`src/rtl/alu_pipe.sv`:
```
// alu_pipe: handshaked, parametrised ALU. Single-cycle ops take one clock; MUL
// (op 1011) runs an iterative shift-add over WIDTH clocks. The result and the
// Z/C/N/V flags are held registered until the consumer accepts them.
//
// Ports:
//   clk, rst_n          rising-edge clock, async active-low reset
//   in_valid/in_ready   input handshake; a, b, op captured on transfer
//   a, b [WIDTH]        operands
//   op [4]              opcode
//   out_valid/out_ready output handshake
//   result [WIDTH]      registered result
//   zf, cf, nf, vf      zero, carry/borrow/shift-out, negative, signed overflow
module alu_pipe #(
    parameter int unsigned WIDTH = 8
) (
    input  logic             clk,
    input  logic             rst_n,
    input  logic             in_valid,
    output logic             in_ready,
    input  logic [WIDTH-1:0] a,
    input  logic [WIDTH-1:0] b,
    input  logic [3:0]       op,
    output logic             out_valid,
    input  logic             out_ready,
    output logic [WIDTH-1:0] result,
    output logic             zf,
    output logic             cf,
    output logic             nf,
    output logic             vf
);

    localparam int unsigned MSB = WIDTH - 1;
    localparam int unsigned CW  = $clog2(WIDTH + 1);

    localparam logic [1:0] IDLE = 2'd0;
    localparam logic [1:0] BUSY = 2'd1;
    localparam logic [1:0] DONE = 2'd2;

    localparam logic [3:0] OP_MUL = 4'b1011;

    logic [1:0]         state_q, state_d;
    logic [WIDTH-1:0]   result_q, result_d;
    logic               zf_q, zf_d, cf_q, cf_d, nf_q, nf_d, vf_q, vf_d;
    logic [2*WIDTH-1:0] mcand_q, mcand_d, acc_q, acc_d;
    logic [WIDTH-1:0]   mplier_q, mplier_d;
    logic [CW-1:0]      cnt_q, cnt_d;

    logic               accept;
    logic [WIDTH-1:0]   one_w;
    logic [WIDTH:0]     add_ext, inc_ext;
    logic [WIDTH-1:0]   sub_res, dec_res;
    logic [WIDTH-1:0]   alu_res;
    logic               alu_cf, alu_vf;
    logic [2*WIDTH-1:0] acc_step;

    assign one_w     = {{(WIDTH-1){1'b0}}, 1'b1};
    // Gated by rst_n so nothing appears ready while reset is held.
    assign in_ready  = rst_n && ((state_q == IDLE) || ((state_q == DONE) && out_ready));
    assign out_valid = (state_q == DONE);
    assign accept    = in_valid && in_ready;

    assign add_ext  = {1'b0, a} + {1'b0, b};
    assign inc_ext  = {1'b0, a} + {1'b0, one_w};
    assign sub_res  = a - b;
    assign dec_res  = a - one_w;
    assign acc_step = acc_q + (mplier_q[0] ? mcand_q : '0);

    // Single-cycle datapath, evaluated on the live inputs at acceptance.
    always_comb begin
        alu_res = '0;
        alu_cf  = 1'b0;
        alu_vf  = 1'b0;
        unique case (op)
            4'b0000: begin
                alu_res = add_ext[WIDTH-1:0];
                alu_cf  = add_ext[WIDTH];
                alu_vf  = (a[MSB] == b[MSB]) && (add_ext[MSB] != a[MSB]);
            end
            4'b0001: begin
                alu_res = sub_res;
                alu_cf  = (a < b);
                alu_vf  = (a[MSB] != b[MSB]) && (sub_res[MSB] != a[MSB]);
            end
            4'b0010: alu_res = a & b;
            4'b0011: alu_res = a | b;
            4'b0100: alu_res = a ^ b;
            4'b0101: alu_res = ~a;
            4'b0110: begin
                alu_res = inc_ext[WIDTH-1:0];
                alu_cf  = inc_ext[WIDTH];
                alu_vf  = !a[MSB] && inc_ext[MSB];
            end
            4'b0111: begin
                alu_res = dec_res;
                alu_cf  = (a == '0);
                alu_vf  = a[MSB] && !dec_res[MSB];
            end
            4'b1000: begin
                alu_res = {a[WIDTH-2:0], 1'b0};
                alu_cf  = a[MSB];
            end
            4'b1001: begin
                alu_res = {1'b0, a[WIDTH-1:1]};
                alu_cf  = a[0];
            end
            4'b1010: alu_res = (a == b) ? '0 : one_w;
            4'b1100: alu_res = ($signed(a) < $signed(b)) ? one_w : '0;
            default: alu_res = '0; // MUL handled iteratively; 1101..1111 yield 0
        endcase
    end

    always_comb begin
        state_d  = state_q;
        result_d = result_q;
        zf_d     = zf_q;
        cf_d     = cf_q;
        nf_d     = nf_q;
        vf_d     = vf_q;
        mcand_d  = mcand_q;
        mplier_d = mplier_q;
        acc_d    = acc_q;
        cnt_d    = cnt_q;

        if (state_q == BUSY) begin
            acc_d    = acc_step;
            mcand_d  = {mcand_q[2*WIDTH-2:0], 1'b0};
            mplier_d = {1'b0, mplier_q[WIDTH-1:1]};
            cnt_d    = cnt_q + 1'b1;
            if (cnt_q == CW'(WIDTH - 1)) begin
                state_d  = DONE;
                result_d = acc_step[WIDTH-1:0];
                zf_d     = (acc_step[WIDTH-1:0] == '0);
                nf_d     = acc_step[MSB];
                cf_d     = |acc_step[2*WIDTH-1:WIDTH];
                vf_d     = 1'b0;
            end
        end else if (state_q == DONE && out_ready && !in_valid) begin
            state_d = IDLE;
        end else if (state_q != IDLE && state_q != DONE) begin
            state_d = IDLE;
        end

        if (accept) begin
            if (op == OP_MUL) begin
                state_d  = BUSY;
                mcand_d  = {{WIDTH{1'b0}}, a};
                mplier_d = b;
                acc_d    = '0;
                cnt_d    = '0;
            end else begin
                state_d  = DONE;
                result_d = alu_res;
                zf_d     = (alu_res == '0);
                nf_d     = alu_res[MSB];
                cf_d     = alu_cf;
                vf_d     = alu_vf;
            end
        end
    end

    always_ff @(posedge clk or negedge rst_n) begin
        if (!rst_n) begin
            state_q  <= IDLE;
            result_q <= '0;
            zf_q     <= 1'b0;
            cf_q     <= 1'b0;
            nf_q     <= 1'b0;
            vf_q     <= 1'b0;
            mcand_q  <= '0;
            mplier_q <= '0;
            acc_q    <= '0;
            cnt_q    <= '0;
        end else begin
            state_q  <= state_d;
            result_q <= result_d;
            zf_q     <= zf_d;
            cf_q     <= cf_d;
            nf_q     <= nf_d;
            vf_q     <= vf_d;
            mcand_q  <= mcand_d;
            mplier_q <= mplier_d;
            acc_q    <= acc_d;
            cnt_q    <= cnt_d;
        end
    end

    assign result = result_q;
    assign zf     = zf_q;
    assign cf     = cf_q;
    assign nf     = nf_q;
    assign vf     = vf_q;

endmodule

```
`config.mk`:
```
export PLATFORM = ihp-sg13g2
export DESIGN_NAME = alu_pipe
export DESIGN_NICKNAME = d
export VERILOG_FILES = /design/src/rtl/alu_pipe.sv
export SDC_FILE = /design/constraint.sdc
export NUM_CORES = 1
export LEC_CHECK = 0
export ABC_AREA = 1
export BUFFER_PORTS_ARGS = -buffer_cell sg13g2_buf_1
export CORE_MARGIN = 25
export CORE_UTILIZATION = 59
export CTS_CLUSTER_DIAMETER = 50
export CTS_CLUSTER_SIZE = 4
export DETAILED_ROUTE_END_ITERATION = 10
export MAX_ROUTING_LAYER = Metal4
export PLACE_DENSITY = 0.8
export SLEW_MARGIN = 20
export SYNTH_ARGS = -nofsm -noshare
export SYNTH_HDL_FRONTEND = slang
export SYNTH_SLANG_ARGS = --single-unit
```
`constraint.sdc`:
```
create_clock -name clk -period 2.3 [get_ports clk]
set_clock_uncertainty 0.05 [all_clocks]
set_input_delay 0.23 -clock clk [delete_from_list [all_inputs] [get_ports clk]]
set_output_delay 0.23 -clock clk [all_outputs]
set_load 0.01 [all_outputs]
```
-- After elaboration in Yosys (flattened, before gate mapping)
Cells that the tools add are included.
- bits in registers: 58
- latch bits: 0
- bits in writable memories: 0
- bits in read-only memories: 0
- input port bits: 24
- output and inout port bits: 14
- logic and storage cells: 110
- memories: 0
- add/subtract/negate cells: 6
- multipliers: 0
- div/mod/pow operators: 0
- order comparisons: 2
- equal/unequal tests: 22
- shift-type cells: 0
- muxes and demuxes: 44
- bitwise logic cells: 4
- reductions and logical operators: 22
- operator list (kind ; number):
    $mux W16 ; 7
    $pmux W8 S12 ; 1
    $mux W8 ; 7
    $logic_not A8 Y1 ; 3
    $eq A4 B3 Y1 const B ; 5
    $eq A4 B4 Y1 const B ; 5
    $mux W1 ; 18
    $add A16 B16 Y16 ; 1
    $lt A8 B8 Y1 ; 2
    $mux W2 ; 6
    $mux W4 ; 3
    $add A8 B1 Y9 const B ; 1
    $add A8 B8 Y9 ; 1
    $logic_and A1 B1 Y1 ; 9
    $and A8 B8 Y8 ; 1
    $eq A4 B2 Y1 const B ; 2
    $eq A8 B8 Y1 ; 1
    $not A8 Y8 ; 1
    $or A8 B8 Y8 ; 1
    $reduce_or A8 Y1 ; 1
    $sub A8 B1 Y8 const B ; 1
    $sub A8 B8 Y8 ; 1
    $xor A8 B8 Y8 ; 1
    $pmux W1 S6 ; 1
    16 further kinds ; 20

-- Longest topological paths before layout
Gate-level depths: netlist of run 1.
- depth after elaboration: 7
- gate-level depth with buffers: 24
- gate-level depth less buffers: 23

-- Least setup slack after synthesis of run 1
OpenSTA, ideal clock, no wires.
- kind: register to register
- from: register mplier_q[0]
- to: register cf_q, in the netlist cf
- library setup time: 0.119 ns
- arrival time: 1.753 ns
- data required time: 2.131 ns
- path slack: 0.378 ns
- cell stages (with the launch flop): 25
- path buffers: 1
- clock period less this slack: 1.922 ns
- cells stage by stage: dfrbpq_1 > buf_16 > nand3_1 > o21ai_1 > nand2_2 > nand2_2 > nand2_2 > nand2_2 > nand2_2 > nand3_1 > nand3_1 > nand2_2 > nand3_1 > nand2_2 > nand3_1 > nand2_2 > nand3_1 > nand2_2 > nand2_2 > nand2_2 > nand2_2 > nor2_2 > nand2_1 > nand2_1 > nand2_1
- cells in the longest elaborated chain, start to end: 7
- ends and longest elaborated chain (item ; line ; source):
    from (decl) ; 45 ; logic [WIDTH-1:0] mplier_q, mplier_d;
    from (signal assigned) ; 181 ; mplier_q <= mplier_d;
    $mux W16 (*) ; 66 ; assign acc_step = acc_q + (mplier_q[0] ? mcand_q : '0);
    $add A16 B16 Y16 (*) ; 66 ;
    $reduce_or A8 Y1 (*) ; 134 ; cf_d = |acc_step[2*WIDTH-1:WIDTH];
    $mux W1 (*) ; 129 ; if (cnt_q == CW'(WIDTH - 1)) begin
    $mux W1 (*) ; 124 ; if (state_q == BUSY) begin
    $mux W1 ; 144 ; if (op == OP_MUL) begin
    $mux W1 (*) ; 143 ; if (accept) begin
    named net cf_d ; 43 ; logic zf_q, zf_d, cf_q, cf_d, nf_q, nf_d, vf_q, vf_d;
    to (signal assigned) ; 166 ; cf_q <= 1'b0;
    to (signal assigned) ; 177 ; cf_q <= cf_d;
    to (decl) ; 43 ;
Mark *: on every way through the listed nets, which the timed path passes. The rest lies on a longest branch.
A chain may end at the register's enable or synchronous reset.

-- Worst setup path after layout of run 1
Same ends and word-level chain as after synthesis.

==> run summary, run 1 <==
Tmin final -> 2130 ps
DR vias -> 4729
Worst setup path class -> register to register
Starting density of the core -> 60.7%
Avg Inst Size Synth -> 11.9 sq um
First DRT Iteration DRCs -> 463
Chip Height -> 166 um
Worst-path maximum fanout -> 6
Worst Hold Class -> input pin to register
Vias in the first global route -> 4525
Most frequent cells in the layout -> 114 x inv_1, 114 x nand2_1, 78 x o21ai_1
Required time of the critical path -> 2460 ps
#FFs+latches synth -> 58
CP Data Arrival Time -> 2290 ps
Synthesis-to-layout area growth -> 9.29%
Final setup violation count -> 0
Final #Nets -> 760
Synth unique cells -> 29
Synth Cell Area -> 7930 sq um
RD Place Congestion -> 0.621
Worst-Margin Slew -> 361 ps
Sequential area share after synthesis -> 35.9%
First-pass GRT wire length -> 28000 um
Crit path max-delay cell type -> dfrbpq_1
Post-Syn Instances -> 668
Tapcells -> 0
# IOs -> 38
CP max stage delay -> 240 ps
Slew headroom -> 85.6%
Die area -> 27500 sq um
Gr ovfl total -> 0
Fin Hold WS -> 76.3 ps
Die width -> 166 um
CORE AREA -> 13100 sq um
Final hold vios -> 0
Clock Tree Buf Depth -> 2
Drt total wl -> 17000 um
DRC viols -> 0
Max Slew Vio Count -> 0
Worst path cell trace -> nand3_1, o21ai_1, nand2_2, nand2_2, nand2_2, nand2_2, nand2_2, nand3_1, nand3_1, nand2_1, nand2_2, nand2_2, nand3_1, nand2_2, nand3_1, nand2_1, nand2_2, nand2_1, nand2_1, xnor2_1, nand2_1, nand2_1, nand2_1
Max-fanout violation count -> 1
I/O Buffers -> 37
Worst setup SP type -> register
Area after DPL -> 8220 sq um
Clock root buffer -> buf_4
Largest net degree at the start of global routing -> 17
CP most frequent cell -> nand2_2
CP endpoint kind -> register
Crit path from -> mplier_q[0]
Fin crit share -> 92.5%
Status -> complete, but fails checks
Total Power -> 4160 uW
Share of layout cells above drive strength 1 -> 5.41%
DR WL/cell -> 23.0 um
Syn_nets -> 692
Violated checks -> max-fanout violations
Static Leak -> 0.313 uW
Synth warn -> 1
Antenna diodes -> 0
Hold Crit Start -> b[4]
CTS tree -> done
Finished Core Util -> 66.3%
Reg clk slew, reported paths -> 30 ps
FILL cells -> 707
CTS Sinks -> 58
CTS Hold Buffers Added -> 0
Final HPWL DP -> 13900 um
Clock buffer count from CTS -> 17
Design area -> 8660 sq um
Worst-case vdd ir drop -> 7.49 mV
GRT Util Overall -> 11.8%
Max frequency -> 0.470 GHz
Max Cap Viol -> 0
Initial antenna violation count -> 0
Via-per-instance ratio -> 6.39
Power per Cell Area -> 481 nW/um^2
FP Rows -> 30
Worst skew pair latency -> 330 ps
FF-to-FF Start -> mplier_q[0]
Final worst slack -> 172 ps
CTS H-tree lvls -> 4
Pre-antenna DRT Iters -> 5
Routed Antenna Nets -> 0
Pre-CTS WS -> 151 ps
final cells by class:
| cell class | count | area [sq um] | share of cell area (%) |
|---|---|---|---|
| clock buffers | 17 | 392 | 4.52 |
| clock inverters | 6 | 32.7 | 0.377 |
| inverters | 109 | 595 | 6.87 |
| multi-input cells | 477 | 4270 | 49.3 |
| flip-flops and latches | 58 | 2840 | 32.8 |
| repair buffers | 73 | 532 | 6.14 |
worst max-delay path: cells and delay by family (launching register included):
kind,cells,cell delay [ps]
XOR/XNOR,1,110
AO/OA/AOI/OAI,1,180
flip-flops,1,240
AND/OR/NAND/NOR,21,1450
synthesized netlist by cell type, drive strengths merged:
cell type | number | area (sq um)
a221oi | 8 | 116
nor3 | 18 | 163
xnor2 | 8 | 116
nand2 | 130 | 1000
nand4 | 8 | 87.1
dfrbpq | 58 | 2840
nand3b | 3 | 38.1
a22oi | 25 | 271
inv | 109 | 595
and3 | 3 | 38.1
xor2 | 7 | 102
buf | 24 | 223
a21oi | 39 | 365
nor2b | 16 | 145
and2 | 2 | 18.1
nor4 | 4 | 43.5
nand2b | 18 | 163
a21o | 1 | 12.7
nor2 | 72 | 530
and4 | 2 | 29.0
o21ai | 78 | 708
nand3 | 35 | 318
path summary, 6_finish.rpt:
check / to / slack, ps / depth (start not counted)
max: cf / 170 / 23
min: mplier_q[4] / 80 / 3
max reg2reg: cf / 170 / 23
min reg2reg: mcand_q[11] / 240 / 2
max in group asynchronous: mcand_q[5] / 1230 / 4
min in group asynchronous: acc_q[14] / 170 / 1
cells by family after synthesis:
| kind of cell | count (synthesis) | synth area share [%] |
|---|---|---|
| AO/OA/AOI/OAI | 151 | 18.6 |
| AND/OR/NAND/NOR | 311 | 32.5 |
| flip-flops | 58 | 35.9 |
| XOR/XNOR | 15 | 2.75 |
| buffers and inverters | 133 | 10.3 |
flip-flops by register name (all words and copies together), names as in the netlist:
name / cells
acc_q: 16
cf: 1
cnt_q: 4
mcand_q: 16
mplier_q: 8
nf: 1
result: 8
state_q: 2
vf: 1
zf: 1
what timing repair did:
action	in CTS	in global routing
setup buffers	0	2
setup endpoints to repair	0	2
resized for setup	0	2
power by group:
part	internal [uW]	switching, uW
combinational	442	771
sequential	1950	176
clock	531	298
total	2920	1250
through the flow:
| stage | TNS [ps] | instances |
|---|---|---|
| after floorplan | 0 | 668 |
| after global placement | 0 | 715 |
| after detailed placement | 0 | 715 |
| after CTS | 0 | 738 |
| after global routing | -7.69 | 740 |
| final | 0 | 740 |
routing by layer:
metal	wire, um	global-route usage [%]	up-vias
Metal5	0	-	-
Metal4	1410	0.911	0
Metal3	6680	11.6	229
Metal2	8950	23.0	2128
Metal1	-	-	2372
(Power assumes the default switching activity.)
==> run 2: changes to the inputs <==
CORE_ASPECT_RATIO = 1.75   (was unset)
==> run summary, run 2 (synthesis gave the netlist of run 1 again) <==
Max Slew Vio Count -> 0 (unchanged)
# IOs -> 38 (unchanged)
Synthesis-to-layout area growth -> 14.2%
Finished Layout Cells -> 744 (+0.54%)
Via-per-instance ratio -> 6.62 (+3.6%)
FF-to-FF End -> cf
Chip Height -> 203 um (+23%)
Setup repair after global routing missed its margin -> no
CTS Sinks -> 58 (unchanged)
Vias in the first global route -> 4328 (-4.4%)
Final #Nets -> 764 (+0.53%)
CORE AREA -> 13100 sq um (+0.56%)
Setup TNS -> 0 ps (unchanged)
Placed Cells -> 718 (+0.42%)
Reg2reg path depth -> 23 (unchanged)
DR WL/cell -> 25.3 um (+9.8%)
Finished Core Util -> 68.9% (+2.6 points)
FP Rows -> 40 (+33%)
Final hold vios -> 0 (unchanged)
Hold Crit Start -> b[4]
First DRT Iteration DRCs -> 470 (+1.5%)
Hold path endpoint -> mplier_q[4]
Clock root buffer -> buf_8
Biggest regs -> acc_q x16, mcand_q x16
Status -> complete, but fails checks
Fin crit share -> 93.3% (+0.78 points)
Final worst slack -> 154 ps (-18.0 ps)
Worst-case vdd ir drop -> 6.83 mV (-8.8%)
Worst-path maximum fanout -> 7 (+1)
I/O Buffers -> 37 (unchanged)
FF-to-FF Start -> mplier_q[0]
CP Data Arrival Time -> 2250 ps (-40 ps)
CTS tree -> done
Worst Hold Depth -> 3 (unchanged)
Antenna diodes -> 0 (unchanged)
Worst setup path class -> input pin to register
DRC viols -> 0 (unchanged)
GRT Util Overall -> 12.7% (+0.95 points)
Violated checks -> max-fanout violations
Slew headroom -> 83.8% (-1.8 points)
Worst-Margin Slew -> 405 ps (+44.2 ps)
Worst Path Buf+Inv -> 3 (+3)
DR vias -> 4924 (+4.1%)
Most frequent cells in the layout -> 114 x inv_1, 114 x nand2_1, 78 x o21ai_1
Gr ovfl total -> 0 (unchanged)
Worst Hold Class -> input pin to register
CP endpoint kind -> register
Max-fanout violation count -> 1 (unchanged)
Pre-CTS WS -> -124 ps (-275 ps)
Max Cap Viol -> 0 (unchanged)
Worst skew pair latency -> 290 ps (-40 ps)
Die width -> 138 um (-17%)
Metal4 wire len -> 2760 um (+95%)
Clock Tree Buf Depth -> 2 (unchanged)
Required time of the critical path -> 2410 ps (-50 ps)
Top delay family on crit path -> compound AO/OA/AOI/OAI gates
RD Place Congestion -> 0.704 (+13%)
Worst path cell trace -> buf_1, nand2_1, inv_2, nor2_2, a21oi_2, a21oi_1, o21ai_1, nand2_1, o21ai_1, and2_1, a21oi_1, o21ai_1, nand2_1, a21oi_2, nand2_1, a221oi_1, buf_2, nand3_1, o21ai_1
Metal3 routed WL -> 5890 um (-12%)
Initial antenna violation count -> 0 (unchanged)
Drt total wl -> 18800 um (+10%)
Final setup violation count -> 0 (unchanged)
Tmin final -> 2150 ps (+18.0 ps)
Static Leak -> 0.310 uW (-0.97%)
Die area -> 28000 sq um (+1.7%)
Pre-antenna DRT Iters -> 6 (+1)
First-pass GRT wire length -> 29200 um (+4.2%)
Max frequency -> 0.466 GHz (-0.84%)
Starting density of the core -> 60.3% (-0.34 points)
Crit path max-delay cell type -> o21ai_1
Worst setup SP type -> input pin
Tapcells -> 0 (unchanged)
Clock buffer count from CTS -> 17 (unchanged)
Power per Cell Area -> 530 nW/um^2 (+10%)
Reg clk slew, reported paths -> 30 ps (about the same)
CTS H-tree lvls -> 4 (unchanged)
Setup slack, reg-to-reg -> 180 ps (about the same)
DRT Metal2 WL -> 10200 um (+14%)
Final HPWL DP -> 15300 um (+10%)
Routed Antenna Nets -> 0 (unchanged)
Largest net degree at the start of global routing -> 17 (unchanged)
Share of layout cells above drive strength 1 -> 5.65% (+0.24 points)
CP max stage delay -> 170 ps (-70 ps)
-- run 2: metrics by stage --
step	power, uW	instance area [sq um]	hold slack [ps]
final	4800	9050	140
after global routing	5040	9050	149
after floorplan	3000	7930	218
after CTS	4790	9020	127
after global placement	3290	8240	229
after detailed placement	3340	8240	232
-- run 2: timing repair --
item                                    4_1_cts  5_1_grt
setup buffers                                 0        3
gates resized for setup                       0        2
hold buffers                                  0        0
endpoints found under the setup margin        0        3
-- run 2: metal layers --
layer   vias to the layer above  global-route usage, %  part of all wire [%]
Metal5                        -                      -                     0
Metal4                        0                   1.57                    15
Metal3                      359                   10.0                    31
Metal2                     2187                   27.4                    54
Metal1                     2378                      -                     -
-- run 2: how the worst max path moves through the flow --
stage | cells past startpoint | startpoint | end | slack, ps
after CTS | 18 | a[1] | zf | 180
after global placement | 18 | a[1] | zf | -70
after global routing | 23 | mplier_q[0] | cf | 5
final | 19 | a[1] | zf | 150
after floorplan | 24 | mplier_q[0] | cf | 380
after detailed placement | 18 | a[1] | zf | -120
-- run 2: worst min-delay path, cell delays in order --
cell and delay (ps):
buf_1 80, inv_1 60, o21ai_1 60
-- run 2: power breakdown --
group          internal [uW]  switching [uW]
sequential              1950             178
clock                   1050             376
combinational            448             801
-- run 2: final cells by class --
class	count	area, sq um
multi-input combinational	477	4270
sequential	58	2840
timing repair buffer	77	564
clock inverter	6	32.7
inverter	109	595
fill	659	4080
clock buffer	17	749
